### config.mk
export PLATFORM = ihp-sg13g2
export DESIGN_NAME = uart_tx_scheduler_flat
export DESIGN_NICKNAME = d
export VERILOG_FILES = /design/src/rtl/uart_tx_scheduler_if.sv /design/src/rtl/uart_tx_scheduler.sv /design/src/flat_wrapper.sv
export SDC_FILE = /design/constraint.sdc
export NUM_CORES = 1
export LEC_CHECK = 0
export BUFFER_PORTS_ARGS = -buffer_cell sg13g2_buf_2
export CAP_MARGIN = 40
export CORE_MARGIN = 25
export CORE_UTILIZATION = 42
export CTS_CLUSTER_DIAMETER = 30
export DETAILED_ROUTE_END_ITERATION = 7
export GPL_TIMING_DRIVEN = 0
export PLACE_DENSITY_LB_ADDON = 0.05
export SYNTH_ARGS = -nofsm -noshare
export SYNTH_HDL_FRONTEND = slang
export SYNTH_SLANG_ARGS = --single-unit
### constraint.sdc
create_clock -name clock -period 2.8 [get_ports clock]
set_input_delay 0.84 -clock clock [delete_from_list [all_inputs] [get_ports clock]]
set_output_delay 0.84 -clock clock [all_outputs]
set_load 0.005 [all_outputs]
### src/rtl/uart_tx_scheduler_if.sv
// Requester-side bus of the UART transmit scheduler.
// The master side is the group of byte producers. The slave side is the scheduler.
interface uart_tx_scheduler_if #(
  parameter int NUM_REQ = 4,
  parameter int DATA_W  = 8
);
  logic [NUM_REQ-1:0]        req;
  logic [NUM_REQ*DATA_W-1:0] req_data;
  logic [NUM_REQ-1:0]        ack;
  logic [2:0]                grant_id;
  logic                      busy;
  logic                      tx;

  modport master (
    output req, req_data,
    input  ack, grant_id, busy, tx
  );

  modport slave (
    input  req, req_data,
    output ack, grant_id, busy, tx
  );
endinterface

### src/rtl/uart_tx_scheduler.sv
// Round-robin scheduler that shares one 8N1 UART transmit line among NUM_REQ
// byte producers. Each frame restarts the baud counter at the accept edge.
// Optional feature: define UART_TX_SCHED_PARITY_EN to insert an even-parity
// bit between the last data bit and the stop bit. This makes the frame 11 bit times long.
module uart_tx_scheduler #(
  parameter int NUM_REQ      = 4,
  parameter int CLKS_PER_BIT = 2604,
  parameter int DATA_W       = 8
) (
  input logic                clock,
  input logic                reset,
  uart_tx_scheduler_if.slave bus
);

  localparam int              CW       = (CLKS_PER_BIT > 1) ? $clog2(CLKS_PER_BIT) : 1;
  localparam logic [CW-1:0]   CNT_LAST = CW'(CLKS_PER_BIT - 1);
  localparam logic [2:0]      PTR_RST  = 3'(NUM_REQ - 1);
  localparam logic [2:0]      BIT_LAST = 3'(DATA_W - 1);

`ifdef UART_TX_SCHED_PARITY_EN
  typedef enum logic [2:0] {IDLE, START, DATA, PARITY, STOP} state_t;
`else
  typedef enum logic [2:0] {IDLE, START, DATA, STOP} state_t;
`endif

  state_t              state_q, state_d;
  logic [CW-1:0]       cnt_q, cnt_d;
  logic [2:0]          bit_q, bit_d;
  logic [2:0]          rr_q, rr_d;
  logic [NUM_REQ-1:0]  ack_q, ack_d;
  logic [2:0]          gid_q, gid_d;
  logic                busy_q, busy_d;
  logic                tx_q, tx_d;
  logic [DATA_W-1:0]   sh_q;
`ifdef UART_TX_SCHED_PARITY_EN
  logic                par_q;
`endif

  logic                load;
  logic                shift;
  logic                any_req;
  logic [2:0]          win;
  logic [3:0]          cand;
  logic                bit_end;

  assign bit_end      = (cnt_q == CNT_LAST);
  assign bus.ack      = ack_q;
  assign bus.grant_id = gid_q;
  assign bus.busy     = busy_q;
  assign bus.tx       = tx_q;

  // Round-robin search that starts just after the last winner and wraps modulo NUM_REQ.
  always_comb begin
    any_req = 1'b0;
    win     = '0;
    cand    = '0;
    for (int k = 1; k <= NUM_REQ; k++) begin
      cand = {1'b0, rr_q} + 4'(k);
      if (cand >= 4'(NUM_REQ)) cand = cand - 4'(NUM_REQ);
      if (!any_req && ((bus.req >> cand) & NUM_REQ'(1)) != '0) begin
        any_req = 1'b1;
        win     = cand[2:0];
      end
    end
  end

  // Frame sequencer: next state, baud/bit counters and the registered line/handshake values.
  always_comb begin
    state_d = state_q;
    cnt_d   = cnt_q;
    bit_d   = bit_q;
    rr_d    = rr_q;
    ack_d   = '0;
    gid_d   = gid_q;
    busy_d  = busy_q;
    tx_d    = tx_q;
    load    = 1'b0;
    shift   = 1'b0;
    case (state_q)
      IDLE: begin
        if (any_req) begin
          load    = 1'b1;
          ack_d   = NUM_REQ'(1) << win;
          gid_d   = win;
          rr_d    = win;
          busy_d  = 1'b1;
          tx_d    = 1'b0;
          cnt_d   = '0;
          bit_d   = '0;
          state_d = START;
        end
      end
      START: begin
        if (bit_end) begin
          cnt_d   = '0;
          tx_d    = sh_q[0];
          state_d = DATA;
        end else begin
          cnt_d = cnt_q + CW'(1);
        end
      end
      DATA: begin
        if (bit_end) begin
          cnt_d = '0;
          if (bit_q == BIT_LAST) begin
`ifdef UART_TX_SCHED_PARITY_EN
            tx_d    = par_q;
            state_d = PARITY;
`else
            tx_d    = 1'b1;
            state_d = STOP;
`endif
          end else begin
            bit_d = bit_q + 3'd1;
            shift = 1'b1;
            tx_d  = sh_q[1];
          end
        end else begin
          cnt_d = cnt_q + CW'(1);
        end
      end
`ifdef UART_TX_SCHED_PARITY_EN
      PARITY: begin
        if (bit_end) begin
          cnt_d   = '0;
          tx_d    = 1'b1;
          state_d = STOP;
        end else begin
          cnt_d = cnt_q + CW'(1);
        end
      end
`endif
      STOP: begin
        if (bit_end) begin
          cnt_d   = '0;
          busy_d  = 1'b0;
          tx_d    = 1'b1;
          state_d = IDLE;
        end else begin
          cnt_d = cnt_q + CW'(1);
        end
      end
      default: begin
        state_d = IDLE;
        busy_d  = 1'b0;
        tx_d    = 1'b1;
      end
    endcase
  end

  // Control registers. Reset aborts any frame in flight and returns the line to idle-high.
  always_ff @(posedge clock) begin
    if (reset) begin
      state_q <= IDLE;
      cnt_q   <= '0;
      bit_q   <= '0;
      rr_q    <= PTR_RST;
      ack_q   <= '0;
      gid_q   <= '0;
      busy_q  <= 1'b0;
      tx_q    <= 1'b1;
    end else begin
      state_q <= state_d;
      cnt_q   <= cnt_d;
      bit_q   <= bit_d;
      rr_q    <= rr_d;
      ack_q   <= ack_d;
      gid_q   <= gid_d;
      busy_q  <= busy_d;
      tx_q    <= tx_d;
    end
  end

  // Shift register for the character. It is loaded only at accept, so later req_data changes cannot corrupt it.
  always_ff @(posedge clock) begin
    if (load) begin
      sh_q  <= DATA_W'(bus.req_data >> (DATA_W * int'(win)));
`ifdef UART_TX_SCHED_PARITY_EN
      par_q <= ^(DATA_W'(bus.req_data >> (DATA_W * int'(win))));
`endif
    end else if (shift) begin
      sh_q <= sh_q >> 1;
    end
  end

endmodule
### src/flat_wrapper.sv
// flat-port wrapper written by rule: the top's interface ports become plain ports
module uart_tx_scheduler_flat 
#(
  parameter int NUM_REQ      = 4,
  parameter int CLKS_PER_BIT = 2604,
  parameter int DATA_W       = 8
)
  (clock, reset, bus_req, bus_req_data, bus_ack, bus_grant_id, bus_busy, bus_tx);
  uart_tx_scheduler_if #(.NUM_REQ(NUM_REQ), .DATA_W(DATA_W)) bus_i ();
  input logic clock;
  input logic reset;
  input wire logic [$bits(bus_i.req)-1:0] bus_req;
  input wire logic [$bits(bus_i.req_data)-1:0] bus_req_data;
  output wire logic [$bits(bus_i.ack)-1:0] bus_ack;
  output wire logic [$bits(bus_i.grant_id)-1:0] bus_grant_id;
  output wire logic [$bits(bus_i.busy)-1:0] bus_busy;
  output wire logic [$bits(bus_i.tx)-1:0] bus_tx;
  assign bus_i.req = bus_req;
  assign bus_i.req_data = bus_req_data;
  assign bus_ack = bus_i.ack;
  assign bus_grant_id = bus_i.grant_id;
  assign bus_busy = bus_i.busy;
  assign bus_tx = bus_i.tx;
  uart_tx_scheduler #(.NUM_REQ(NUM_REQ), .CLKS_PER_BIT(CLKS_PER_BIT), .DATA_W(DATA_W)) u_core (.clock(clock), .reset(reset), .bus(bus_i));
endmodule
==> key figures, run 1 <==
Run status
  • Status: complete, no violations

GRT
  • GRT Residual Overflow: 0
  • Initial antenna violation count: 0
  • Vias in the first global route: between 1500 and 2000
  • Largest net degree at the start of global routing: 9
  • First-pass GRT wire length: 12400 um
  • Tot GR Track Use: 0.0553

Worst setup path
  • Crit-path max cell delay: 210 ps
  • Critical path required time: 2910 ps
  • CP arrival: 2030 ps
  • Most common cell on crit path: buf_2
  • CP Launch Type: primary input
  • WS Path Type: in -> reg
  • CP max-delay cell: buf_1
  • Crit path capture type: flop
  • Crit-path max FO: 8
  • Critical-path cell list: buf_2 > nor2b_1 > a21oi_1 > o21ai_1 > buf_2 > buf_1 > mux2_1 > a221oi_1 > a21o_1

Logic synthesis
  • Register bit total from synthesis: 35
  • Most frequent cell after synthesis: dfrbpq_1
  • Synth area leader: dfrbpq_1
  • Synth cell count leaders: 35 x dfrbpq_1, 26 x nor2_1, 23 x o21ai_1
  • Yosys warnings: 1
  • Mapped Avg Cell Area: ~16 um2
  • Ranking of synthesized cells by area: dfrbpq_1 46%, mux2_1 8.8%, o21ai_1 5.6%
  • Synth Instances: ~240
  • Synth top area share: 0.464
  • Register area share after synthesis: 0.464
  • Post-Synthesis Cell Area: about 3700 um2
  • Prevailing post-synth register cell: dfrbpq_1
  • Yosys cell types: 31

Clock network
  • Num Clock Sinks: 35
  • CTS Buf Count: 9
  • CTS max path bufs: 2
  • Setup bufs post-CTS: 0
  • CTS tree: done
  • H-tree levels: 3
  • Gates resized, CTS repair: 0
  • Clock latency on the worst-skew pair: roughly 230 ps
  • Hold buffer count at CTS: 0
  • CTS root buf: buf_4
  • Clk pin slew, worst setup/hold paths: 40 ps

Floorplan
  • DIE AREA: between 20000 and 25000 um2
  • Core Area: between 8000 and 9000 um2
  • I/O pin count: 47
  • Initial core utilization: 0.437
  • Die Y: ~140 um
  • Tapcell Cnt: 0
  • Die W: 144 um
  • Row Count: 24

Placement
  • Setup WS pre-CTS: 638 ps
  • I/O Buffers: 45
  • Final GP Congestion: about 0.52
  • Dpl hpwl: around 6000 um

Drt
  • DRC viols: 0
  • Vias per cell: 5.42
  • Average wire per cell in the routed design: 22.9 um
  • Via Count: 1849
  • DR iter-0 viols: 94
  • Final wirelength: between 7000 and 8000 um
  • Drt pass-1 iters: 4
  • Remaining antenna violation count: 0

STA
  • Worst setup margin: around 900 ps
  • Final Hold Fails: 0
  • # setup viols final: 0
  • Max Fclk: ~520 MHz
  • Worst Tran Pin Value: approximately 320 ps
  • Fin crit period: about 1900 ps
  • Slew Viols, Final: 0
  • Final Skew: 6.30 ps
  • Slew HR: 0.872
  • Setup TNS: 0 ps
  • RSZ-0062 raised after global routing: false
  • Period utilization: 0.685
  • Max-fanout violation count: 0

Cells and area
  • Multi-input logic area: ~1800 um2
  • Layout cell share with drive strength beyond 1: 0.185
  • FF/Latch Area: 1710 um2
  • Nets@finish: ~380
  • Fill cells: 507
  • Syn-to-layout area delta: 24.2%
  • Antenna cells: 0

Run
  • Maxcap violations: 0

Power and ir drop
  • P_leak: around 0.26 uW
  • Peak supply drop: 2.70 mV
  • Power density cells: 251 nW/um2

Worst hold path
  • Hold Crit Class: reg -> reg
report_power, final:
group,switching (uW),internal [uW]
Clock,123,123
Sequential,16.5,723
Combinational,85.4,81.9
cell type report:
cell class / instances / share of cell area
Timing Repair Buffer: 56 / 0.106
Buffer: 13 / 0.0214
Inverter: 16 / 0.0190
Sequential cell: 35 / 0.374
Clock buffer: 9 / 0.0285
Clock inverter: 5 / 0.00593
Multi-Input combinational cell: 171 / 0.388
Tie cell: 36 / 0.0570
kinds of logic (layout without fill, tap and decap cells):
family	after synthesis	count (layout)	share of synthesized area
and+or+nand+nor	93	93	0.231
other	2	36	0.00393
xor gates and xnor gates	3	3	0.0118
DFF	35	35	0.464
AOI/OAI and AO/OA	57	57	0.150
muxes	18	18	0.0884
buffers and inverters	29	99	0.0501
layout by cell type, fill, tap and decap left out, types with 2 or more instances in the layout:
cell      synthesis  layout
a221oi_1          2       2
nand2b_1          4       4
and2_2            2       2
nand2_1          15      15
or3_2             3       3
buf_4             0       9
nor3_1            2       2
nand3_1           6       6
a22oi_1           9       9
dfrbpq_1         35      35
nor3_2            2       2
mux2_1           18      18
nor4_1            3       3
and2_1            9       9
or2_1             3       3
nor2b_1           5       5
inv_1            16      21
and3_1            3       3
nor2_1           26      26
tiehi             1      35
xor2_1            2       2
o21ai_1          23      23
buf_2             2      47
buf_1            11      22
a21oi_1          20      20
nand3b_1          3       3
nand4_1           4       4
and4_1            2       2
a21o_1            3       3
layer usage:
| layer | global-route usage | vias up | wire length, um |
|---|---|---|---|
| Metal2 | 0.127 | 816 | 4020 |
| Metal4 | 0 | 0 | 82 |
| Metal1 | - | 1015 | - |
| Metal3 | 0.0977 | 18 | 3710 |
| Metal5 | 0 | - | 0 |
through the flow:
step	utilization	area, um2	instances	power [uW]	hold slack, ps
after detailed placement	0.524	4430	327	916	292
after global routing	0.543	4590	341	1210	321
after global placement	0.515	4350	316	906	294
after CTS	0.543	4590	341	1170	305
after floorplan	-	3940	271	852	275
final	0.543	4590	341	1150	304
path summary, 6_finish.rpt:
path	from	to	slack [ps]	depth (start not counted)
setup / recovery	bus_req[3]	u_core.sh_q[6]	880	9
hold / removal	u_core.bit_q[2]	u_core.bit_q[2]	300	2
setup reg to reg	u_core.state_q[0]	u_core.sh_q[1]	1200	9
hold reg to reg	u_core.bit_q[2]	u_core.bit_q[2]	300	2
critical path: cells and delay by family:
| kind | cells | cell delay [ps] |
|---|---|---|
| AO/OA/AOI/OAI | 4 | 430 |
| buffers and inverters | 3 | 420 |
| multiplexers | 1 | 210 |
| AND/OR/NAND/NOR | 1 | 120 |
sequential cells by signal (all words and copies together), names as in the netlist:
signal and cells:
u_core.cnt_q 12, u_core.sh_q 8, u_core.bus.grant_id 2, u_core.bus.busy 1
u_core.bit_q 3, u_core.bus.ack 4, u_core.bus.tx 1, u_core.rr_q 2
u_core.state_q 2
(Power assumes the default switching activity.)
==> inputs of run 2 (changes only) <==
Settings changed: ABC_AREA from default to 1.
Clock period 2.8 ns to 2 ns, I/O delays scaled along.
==> run 2 against run 1 <==
  * Sequential cell count unchanged
  * Clock power rose by 40%
  * Cell area increased by 6.9%
  * Via count grew 11%
  * Worst setup slack worse by 740 ps
  * Combinational power rose to 8.0 times the previous value
  * Hold slack worse by 6.3 ps
  * Area after synthesis increased by 9.3%
  * Critical path type unchanged
  * Largest power group is now combinational logic
==> key figures, run 2 <==
Logic synthesis
  • Mapped Avg Cell Area: 13.2 um2 (-16%)
  • Register bit total from synthesis: 35 (unchanged)
  • Synth area leader: dfrbpq_1
  • Synth cell count leaders: 62 x nand2_1, 35 x dfrbpq_1, 34 x nor2_1
  • Synth top area share: 0.425 (-0.0396)
  • Prevailing post-synth register cell: dfrbpq_1
  • Yosys warnings: 1 (unchanged)
  • Ranking of synthesized cells by area: dfrbpq_1 42%, nand2_1 11%, nand3_1 6.5%
  • Post-Synthesis Cell Area: 4040 um2 (+9.3%)
  • Yosys cell types: 29 (-6.5%)
  • Most frequent cell after synthesis: nand2_1
  • Synth Instances: 307 (+30%)
  • Register area share after synthesis: 0.425 (-0.0396)

Run status
  • Status: complete, no violations

Clock network
  • CTS tree: done
  • Num Clock Sinks: 35 (unchanged)
  • CTS root buf: buf_4
  • CTS Buf Count: 9 (unchanged)
  • H-tree levels: 3 (unchanged)
  • Clk pin slew, worst setup/hold paths: 40 ps (about the same)
  • CTS max path bufs: 2 (unchanged)
  • Clock latency on the worst-skew pair: 230 ps (about the same)
  • Hold buffer count at CTS: 0 (unchanged)

Worst setup path
  • Worst-case reg-to-reg path depth: 15 (+6)
  • Crit-path max FO: 8 (unchanged)
  • R2R Path Start: u_core.rr_q[0]
  • Critical-path cell list: buf_2 > nand2_1 > nand2_2 > nand2_1 > nand2_2 > nor2_2 > nand2b_1 > nand2_2 > buf_1 > nand2_2 > buf_4 > buf_1 > nand2b_1 > nand3_1 > nand2_1 > nand2_1 > nand2_1
  • CP Launch Type: primary input
  • CP arrival: 1980 ps (-50 ps)
  • Crit path capture type: flop
  • Crit Reg-Reg Endpoint: u_core.sh_q[5]
  • Critical path required time: 2120 ps (-790 ps)
  • R2r setup slk: 250 ps (-950 ps)
  • Most common cell on crit path: nand2_1
  • Critical Path Stages: 17 (+8)
  • Cell family with most CP delay: simple AND/OR/NAND/NOR gates
  • Crit path buf inv count: 4 (+1)
  • Crit-path max cell delay: 180 ps (-30 ps)
  • CP max-delay cell: buf_1
  • WS Path Type: in -> reg

STA
  • Max Fclk: between 500 and 600 MHz
  • Final Skew: 4.72 ps (-1.58 ps)
  • Setup TNS: 0 ps (unchanged)
  • Slew Viols, Final: 0 (unchanged)
  • Fin crit period: approximately 1900 ps
  • Max-fanout violation count: 0 (unchanged)
  • Worst Tran Pin Value: 242 ps (-77.9 ps)
  • Worst setup margin: 139 ps (-744 ps)
  • RSZ-0062 raised after global routing: false
  • Final Hold Fails: 0 (unchanged)
  • # setup viols final: 0 (unchanged)
  • Slew HR: 0.904 (+0.0311)
  • Period utilization: 0.931

Floorplan
  • Initial core utilization: 0.439 (+0.00134)
  • Tapcell Cnt: 0 (unchanged)
  • Row Count: 25 (+4.2%)
  • Die Y: 148 um (+3.0%)
  • Core Area: 9210 um2 (+9.0%)
  • Die W: 148 um (+3.0%)
  • I/O pin count: 47 (unchanged)
  • DIE AREA: 21900 um2 (+6.0%)

GRT
  • Largest net degree at the start of global routing: 9 (unchanged)
  • Tot GR Track Use: 0.0543 (-0.00102)
  • Vias in the first global route: 2165 (+10%)
  • Initial antenna violation count: 0 (unchanged)
  • GRT Residual Overflow: 0 (unchanged)
  • First-pass GRT wire length: 12900 um (+4.4%)

Drt
  • Wl on Metal2: 4190 um (+4.2%)
  • Average wire per cell in the routed design: 20.0 um (-12%)
  • Final wirelength: 8150 um (+4.5%)
  • Metal3 Wirelength: 3950 um (+6.6%)
  • DRC viols: 0 (unchanged)
  • Metal4 Wirelength: 15 um (-82%)
  • Drt pass-1 iters: 4 (unchanged)
  • Vias per cell: 5.04 (-7.1%)
  • Via Count: 2050 (+11%)
  • Remaining antenna violation count: 0 (unchanged)
  • DR iter-0 viols: 91 (-3.2%)

Cells and area
  • Syn-to-layout area delta: 21.4%
  • Layout cell share with drive strength beyond 1: 0.226 (+0.0413)
  • Max reg flops: 12 (unchanged)
  • Post-route cell area: 4900 um2 (+6.9%)
  • Commonest cells after routing, fill and taps aside: 62 x nand2_1, 46 x buf_2, 38 x inv_1
  • Most common cell after layout, fill and taps aside: nand2_1
  • Reg with most FFs: u_core.cnt_q
  • Utilization after layout: 0.533 (-0.0103)
  • Antenna cells: 0 (unchanged)
  • Fill cells: 597 (+18%)
  • Nets@finish: 442 (+18%)

Placement
  • I/O Buffers: 44 (-2.2%)
  • Setup WS pre-CTS: -119 ps (-757 ps)
  • Final GP Congestion: 0.524 (about the same)
  • Placed cell area: 4740 um2 (+7.1%)
  • Dpl hpwl: 6550 um (+7.6%)

Worst hold path
  • Hold EP: u_core.sh_q[6]
  • Hold path start: u_core.sh_q[6]
  • Hold Crit Class: reg -> reg
  • Hold Crit Depth: 2 (unchanged)

Power and ir drop
  • Total Power: 2940 uW (+150%)
  • Peak supply drop: 8.20 mV (+200%)
  • P_leak: 0.279 uW (+8.7%)
  • Power density cells: 599 nW/um2 (+140%)

Run
  • Maxcap violations: 0 (unchanged)
## run 2: cell type report
| type | count | area (um2) | share of cell area |
|---|---|---|---|
| plain buffers | 6 | 103 | 0.0211 |
| clock buffers | 9 | 131 | 0.0266 |
| flip-flops and latches | 35 | 1710 | 0.350 |
| tie cells | 36 | 261 | 0.0533 |
| repair buffers | 52 | 461 | 0.0940 |
| inverters | 38 | 227 | 0.0462 |
| multi-input cells | 226 | 1980 | 0.404 |
| clock inverters | 5 | 27.2 | 0.00555 |
## run 2: worst max-delay path by stage
stage | from | to | slack, ps
floorplan | bus_req[3] | u_core.cnt_q[9] | 410
global placement | bus_req[2] | u_core.cnt_q[9] | 110
detailed placement | bus_req[3] | u_core.sh_q[5] | -120
CTS | bus_req[3] | u_core.sh_q[5] | 120
global route | bus_req[3] | u_core.sh_q[5] | 2
finish | bus_req[3] | u_core.sh_q[5] | 140
## run 2: logic make-up after synthesis
group,after synthesis,share of synthesized area
AOI/OAI and AO/OA,40,0.0938
and+or+nand+nor,183,0.385
xor gates and xnor gates,3,0.0108
other,2,0.00359
buffers and inverters,44,0.0818
DFF,35,0.425
## run 2: metal layers
metal   track usage  share of wire  vias up
Metal5            0              0        -
Metal4      0.00105         0.0018        0
Metal3       0.0952           0.48        6
Metal2        0.124           0.51      870
Metal1            -              -     1174
## run 2: timing repair
| item | in CTS | in global routing |
|---|---|---|
| gates resized for setup | 0 | 2 |
| endpoints found under the setup margin | 0 | 5 |
| setup buffers | 0 | 0 |
## run 2: report_power, final
part           switching, uW  internal [uW]
registers               51.5           1200
clock network            173            172
logic                    827            515
## run 2: worst reg2reg max path: cells and delay by family (launching register included)
| kind | cells | stage delay (ps) |
|---|---|---|
| DFF | 1 | 220 |
| buffers and inverters | 4 | 530 |
| and+or+nand+nor | 10 | 760 |
| xor gates and xnor gates | 1 | 140 |
## run 2: stage by stage
| stage | cells | hold WS (ps) |
|---|---|---|
| 6_report | 407 | 297 |
| 5_1_grt | 407 | 318 |
| 4_1_cts | 407 | 300 |
| 3_5_place_dp | 393 | 287 |
| 3_3_place_gp | 385 | 283 |
| 2_1_floorplan | 341 | 271 |
==> inputs of run 3 (changes only) <==
Settings changed: CELL_PAD_IN_SITES_DETAIL_PLACEMENT from default to 1, CELL_PAD_IN_SITES_GLOBAL_PLACEMENT from default to 1, CTS_CLUSTER_SIZE from default to 4, RECOVER_POWER from default to 50.
==> run 3 against run 2 <==
  * Total power about the same
  * Worst setup slack gained 42 ps
  * Hold slack better by 3.7 ps
  * Combinational power hardly changed
  * Maximum frequency up 2.3%
==> key figures, run 3 (same netlist as run 2, synthesis figures left out) <==
Run status
  • Status: complete, no violations

Drt
  • Vias per cell: 5.19 (+3.1%)
  • Metal3 Wirelength: 3770 um (-4.5%)
  • Drt pass-1 iters: 4 (unchanged)
  • DR iter-0 viols: 97 (+6.6%)
  • Wl on Metal2: 5110 um (+22%)
  • Final wirelength: 9010 um (+11%)
  • Metal4 Wirelength: 130 um (+770%)
  • Remaining antenna violation count: 0 (unchanged)
  • Average wire per cell in the routed design: 22.1 um (+11%)
  • DRC viols: 0 (unchanged)
  • Via Count: 2113 (+3.1%)

GRT
  • First-pass GRT wire length: 14500 um (+12%)
  • Grt Metal4 use: 0.00189 (+0.000842)
  • GR Layer Usage Metal2: 0.150 (+0.0261)
  • Initial antenna violation count: 0 (unchanged)
  • Vias in the first global route: 2277 (+5.2%)
  • Largest net degree at the start of global routing: 9 (unchanged)
  • GR Util Metal3: 0.0918 (-0.00339)
  • Tot GR Track Use: 0.0592 (+0.00491)
  • Most Used Layer, Global Route: Metal2
  • GRT Residual Overflow: 0 (unchanged)

Power and ir drop
  • Cell-internal power: 1860 uW (-1.1%)
  • Clock Power Share: 0.116 (-0.002)
  • Logic gate share of total power: 0.457 (about the same)
  • Peak supply drop: 10.1 mV (+23%)
  • Flop pwr share: 0.426 (about the same)
  • Power density cells: 603 nW/um2 (+0.77%)
  • P_sw: 1070 uW (+1.9%)
  • Sw Ratio: 0.365 (+0.00696)
  • P_leak: 0.250 uW (-11%)

Clock network
  • Hold buffer count at CTS: 0 (unchanged)
  • Clock latency on the worst-skew pair: 230 ps (about the same)
  • Num Clock Sinks: 35 (unchanged)
  • CTS max path bufs: 2 (unchanged)
  • H-tree levels: 3 (unchanged)
  • Clk pin slew, worst setup/hold paths: 40 ps (about the same)
  • CTS tree: done
  • CTS root buf: buf_4
  • CTS Buf Count: 9 (unchanged)

Placement
  • I/O Buffers: 44 (unchanged)
  • Placed cell area: 4740 um2 (unchanged)
  • Dpl hpwl: 7490 um (+14%)
  • Setup WS pre-CTS: -165 ps (-45.8 ps)
  • Final GP Congestion: 0.503 (-4.2%)

Worst setup path
  • Crit-path max FO: 8 (unchanged)
  • CP Launch Type: primary input
  • Crit path buf inv count: 4 (unchanged)
  • Crit-path max cell delay: 190 ps (about the same)
  • CP max-delay cell: buf_1
  • WS Path Type: in -> reg
  • Critical-path cell list: buf_2 > nand2_1 > nand2_1 > nand2_2 > nand2_2 > nor2_2 > nand3b_1 > nand2_1 > buf_1 > buf_1 > nor2_1 > inv_1 > o21ai_1
  • Crit path capture type: flop
  • Most common cell on crit path: nand2_1
  • Cell family with most CP delay: simple AND/OR/NAND/NOR gates
  • Critical path required time: 2100 ps (-20 ps)
  • CP arrival: 1920 ps (-60 ps)

STA
  • Worst Tran Pin Value: 232 ps (-9.91 ps)
  • Max Fclk: 550 MHz (+2.3%)
  • # setup viols final: 0 (unchanged)
  • RSZ-0062 raised after global routing: false
  • Max-fanout violation count: 0 (unchanged)
  • Worst setup margin: 181 ps (+42.2 ps)
  • Slew HR: 0.907 (+0.00395)
  • Final Hold Fails: 0 (unchanged)
  • Final Skew: 6.97 ps (+2.25 ps)
  • Fin crit period: 1820 ps (-42.2 ps)
  • Period utilization: 0.910 (-0.0211)
  • Slew Viols, Final: 0 (unchanged)

Cells and area
  • Commonest cells after routing, fill and taps aside: 63 x nand2_1, 39 x inv_1, 39 x buf_2
  • Utilization after layout: 0.528 (-0.00433)
  • Syn-to-layout area delta: 20.4%
  • Fill cells: 699 (+17%)
  • Antenna cells: 0 (unchanged)
  • Layout cell share with drive strength beyond 1: 0.192 (-0.0344)
  • Post-route cell area: 4860 um2 (-0.81%)
  • Nets@finish: 442 (unchanged)
  • Reg with most FFs: u_core.cnt_q
  • Max reg flops: 12 (unchanged)
  • Most common cell after layout, fill and taps aside: nand2_1

Floorplan
  • DIE AREA: 21900 um2 (unchanged)
  • Tapcell Cnt: 0 (unchanged)
  • Die Y: 148 um (unchanged)
  • Row Count: 25 (unchanged)
  • I/O pin count: 47 (unchanged)
  • Die W: 148 um (unchanged)
  • Core Area: 9210 um2 (unchanged)
  • Initial core utilization: 0.439 (unchanged)

Run
  • Maxcap violations: 0 (unchanged)

Worst hold path
  • Hold Crit Class: reg -> reg
## run 3: changes by cell type in the layout (fill, tap and decap cells not counted)
cell	change
buf_4	-1
nor2_1	+4
inv_1	+1
buf_1	+8
inv_2	-1
nand2_2	-1
nand2_1	+1
nor2_2	-4
buf_2	-7
## run 3: through the flow
stage / total power (uW) / hold slack [ps] / instances / setup TNS (ps)
after floorplan: 2210 / 271 / 341 / 0
after global placement: 2550 / 287 / 385 / 0
after detailed placement: 2640 / 295 / 393 / -1100
after CTS: 2980 / 306 / 407 / 0
after global routing: 3180 / 329 / 407 / 0
final: 2930 / 301 / 407 / 0
## run 3: per-layer routing
metal,vias up,part of all wire
Metal5,-,0.00011
Metal4,2,0.014
Metal3,25,0.42
Metal2,918,0.57
Metal1,1168,-
## run 3: power by group through the flow
| stage | clock network (uW) | logic, uW | registers, uW |
|---|---|---|---|
| final | 342 | 1340 | 1250 |
| after global placement | 0 | 1290 | 1260 |
| after detailed placement | 0 | 1380 | 1260 |
| after global routing | 383 | 1540 | 1260 |
| after CTS | 349 | 1380 | 1250 |
| after floorplan | 0 | 952 | 1250 |
## run 3: worst reg2reg max path, delay by kind of cell, from the launching register on
family	cells	stage delay [ps]
buffers and inverters	4	550
AOI/OAI and AO/OA	1	110
DFF	1	220
xor gates and xnor gates	1	160
and+or+nand+nor	5	550
## run 3: final cells by class
type                            count  area, um2  share of cell area
Buffer                              6       96.2              0.0198
Sequential cell                    35       1710               0.352
Clock inverter                      5       27.2             0.00559
Inverter                           38        225              0.0463
Timing Repair Buffer               52        448              0.0921
Tie cell                           36        261              0.0537
Multi-Input combinational cell    226       1960               0.403
Clock buffer                        9        131              0.0269
## run 3: final timing paths
kind                                 end                   start  slack [ps]  cells past startpoint
setup / recovery  u_core.bus.grant_id[0]              bus_req[2]         180                     13
setup reg to reg  u_core.bus.grant_id[0]          u_core.rr_q[0]         290                     11
hold reg to reg   u_core.bus.grant_id[1]  u_core.bus.grant_id[1]         300                      2
hold / removal    u_core.bus.grant_id[1]  u_core.bus.grant_id[1]         300                      2
## run 3: repair_timing
action,in CTS,in global routing
setup buffers,0,0
endpoints found under the setup margin,0,7
gates resized for setup,0,3
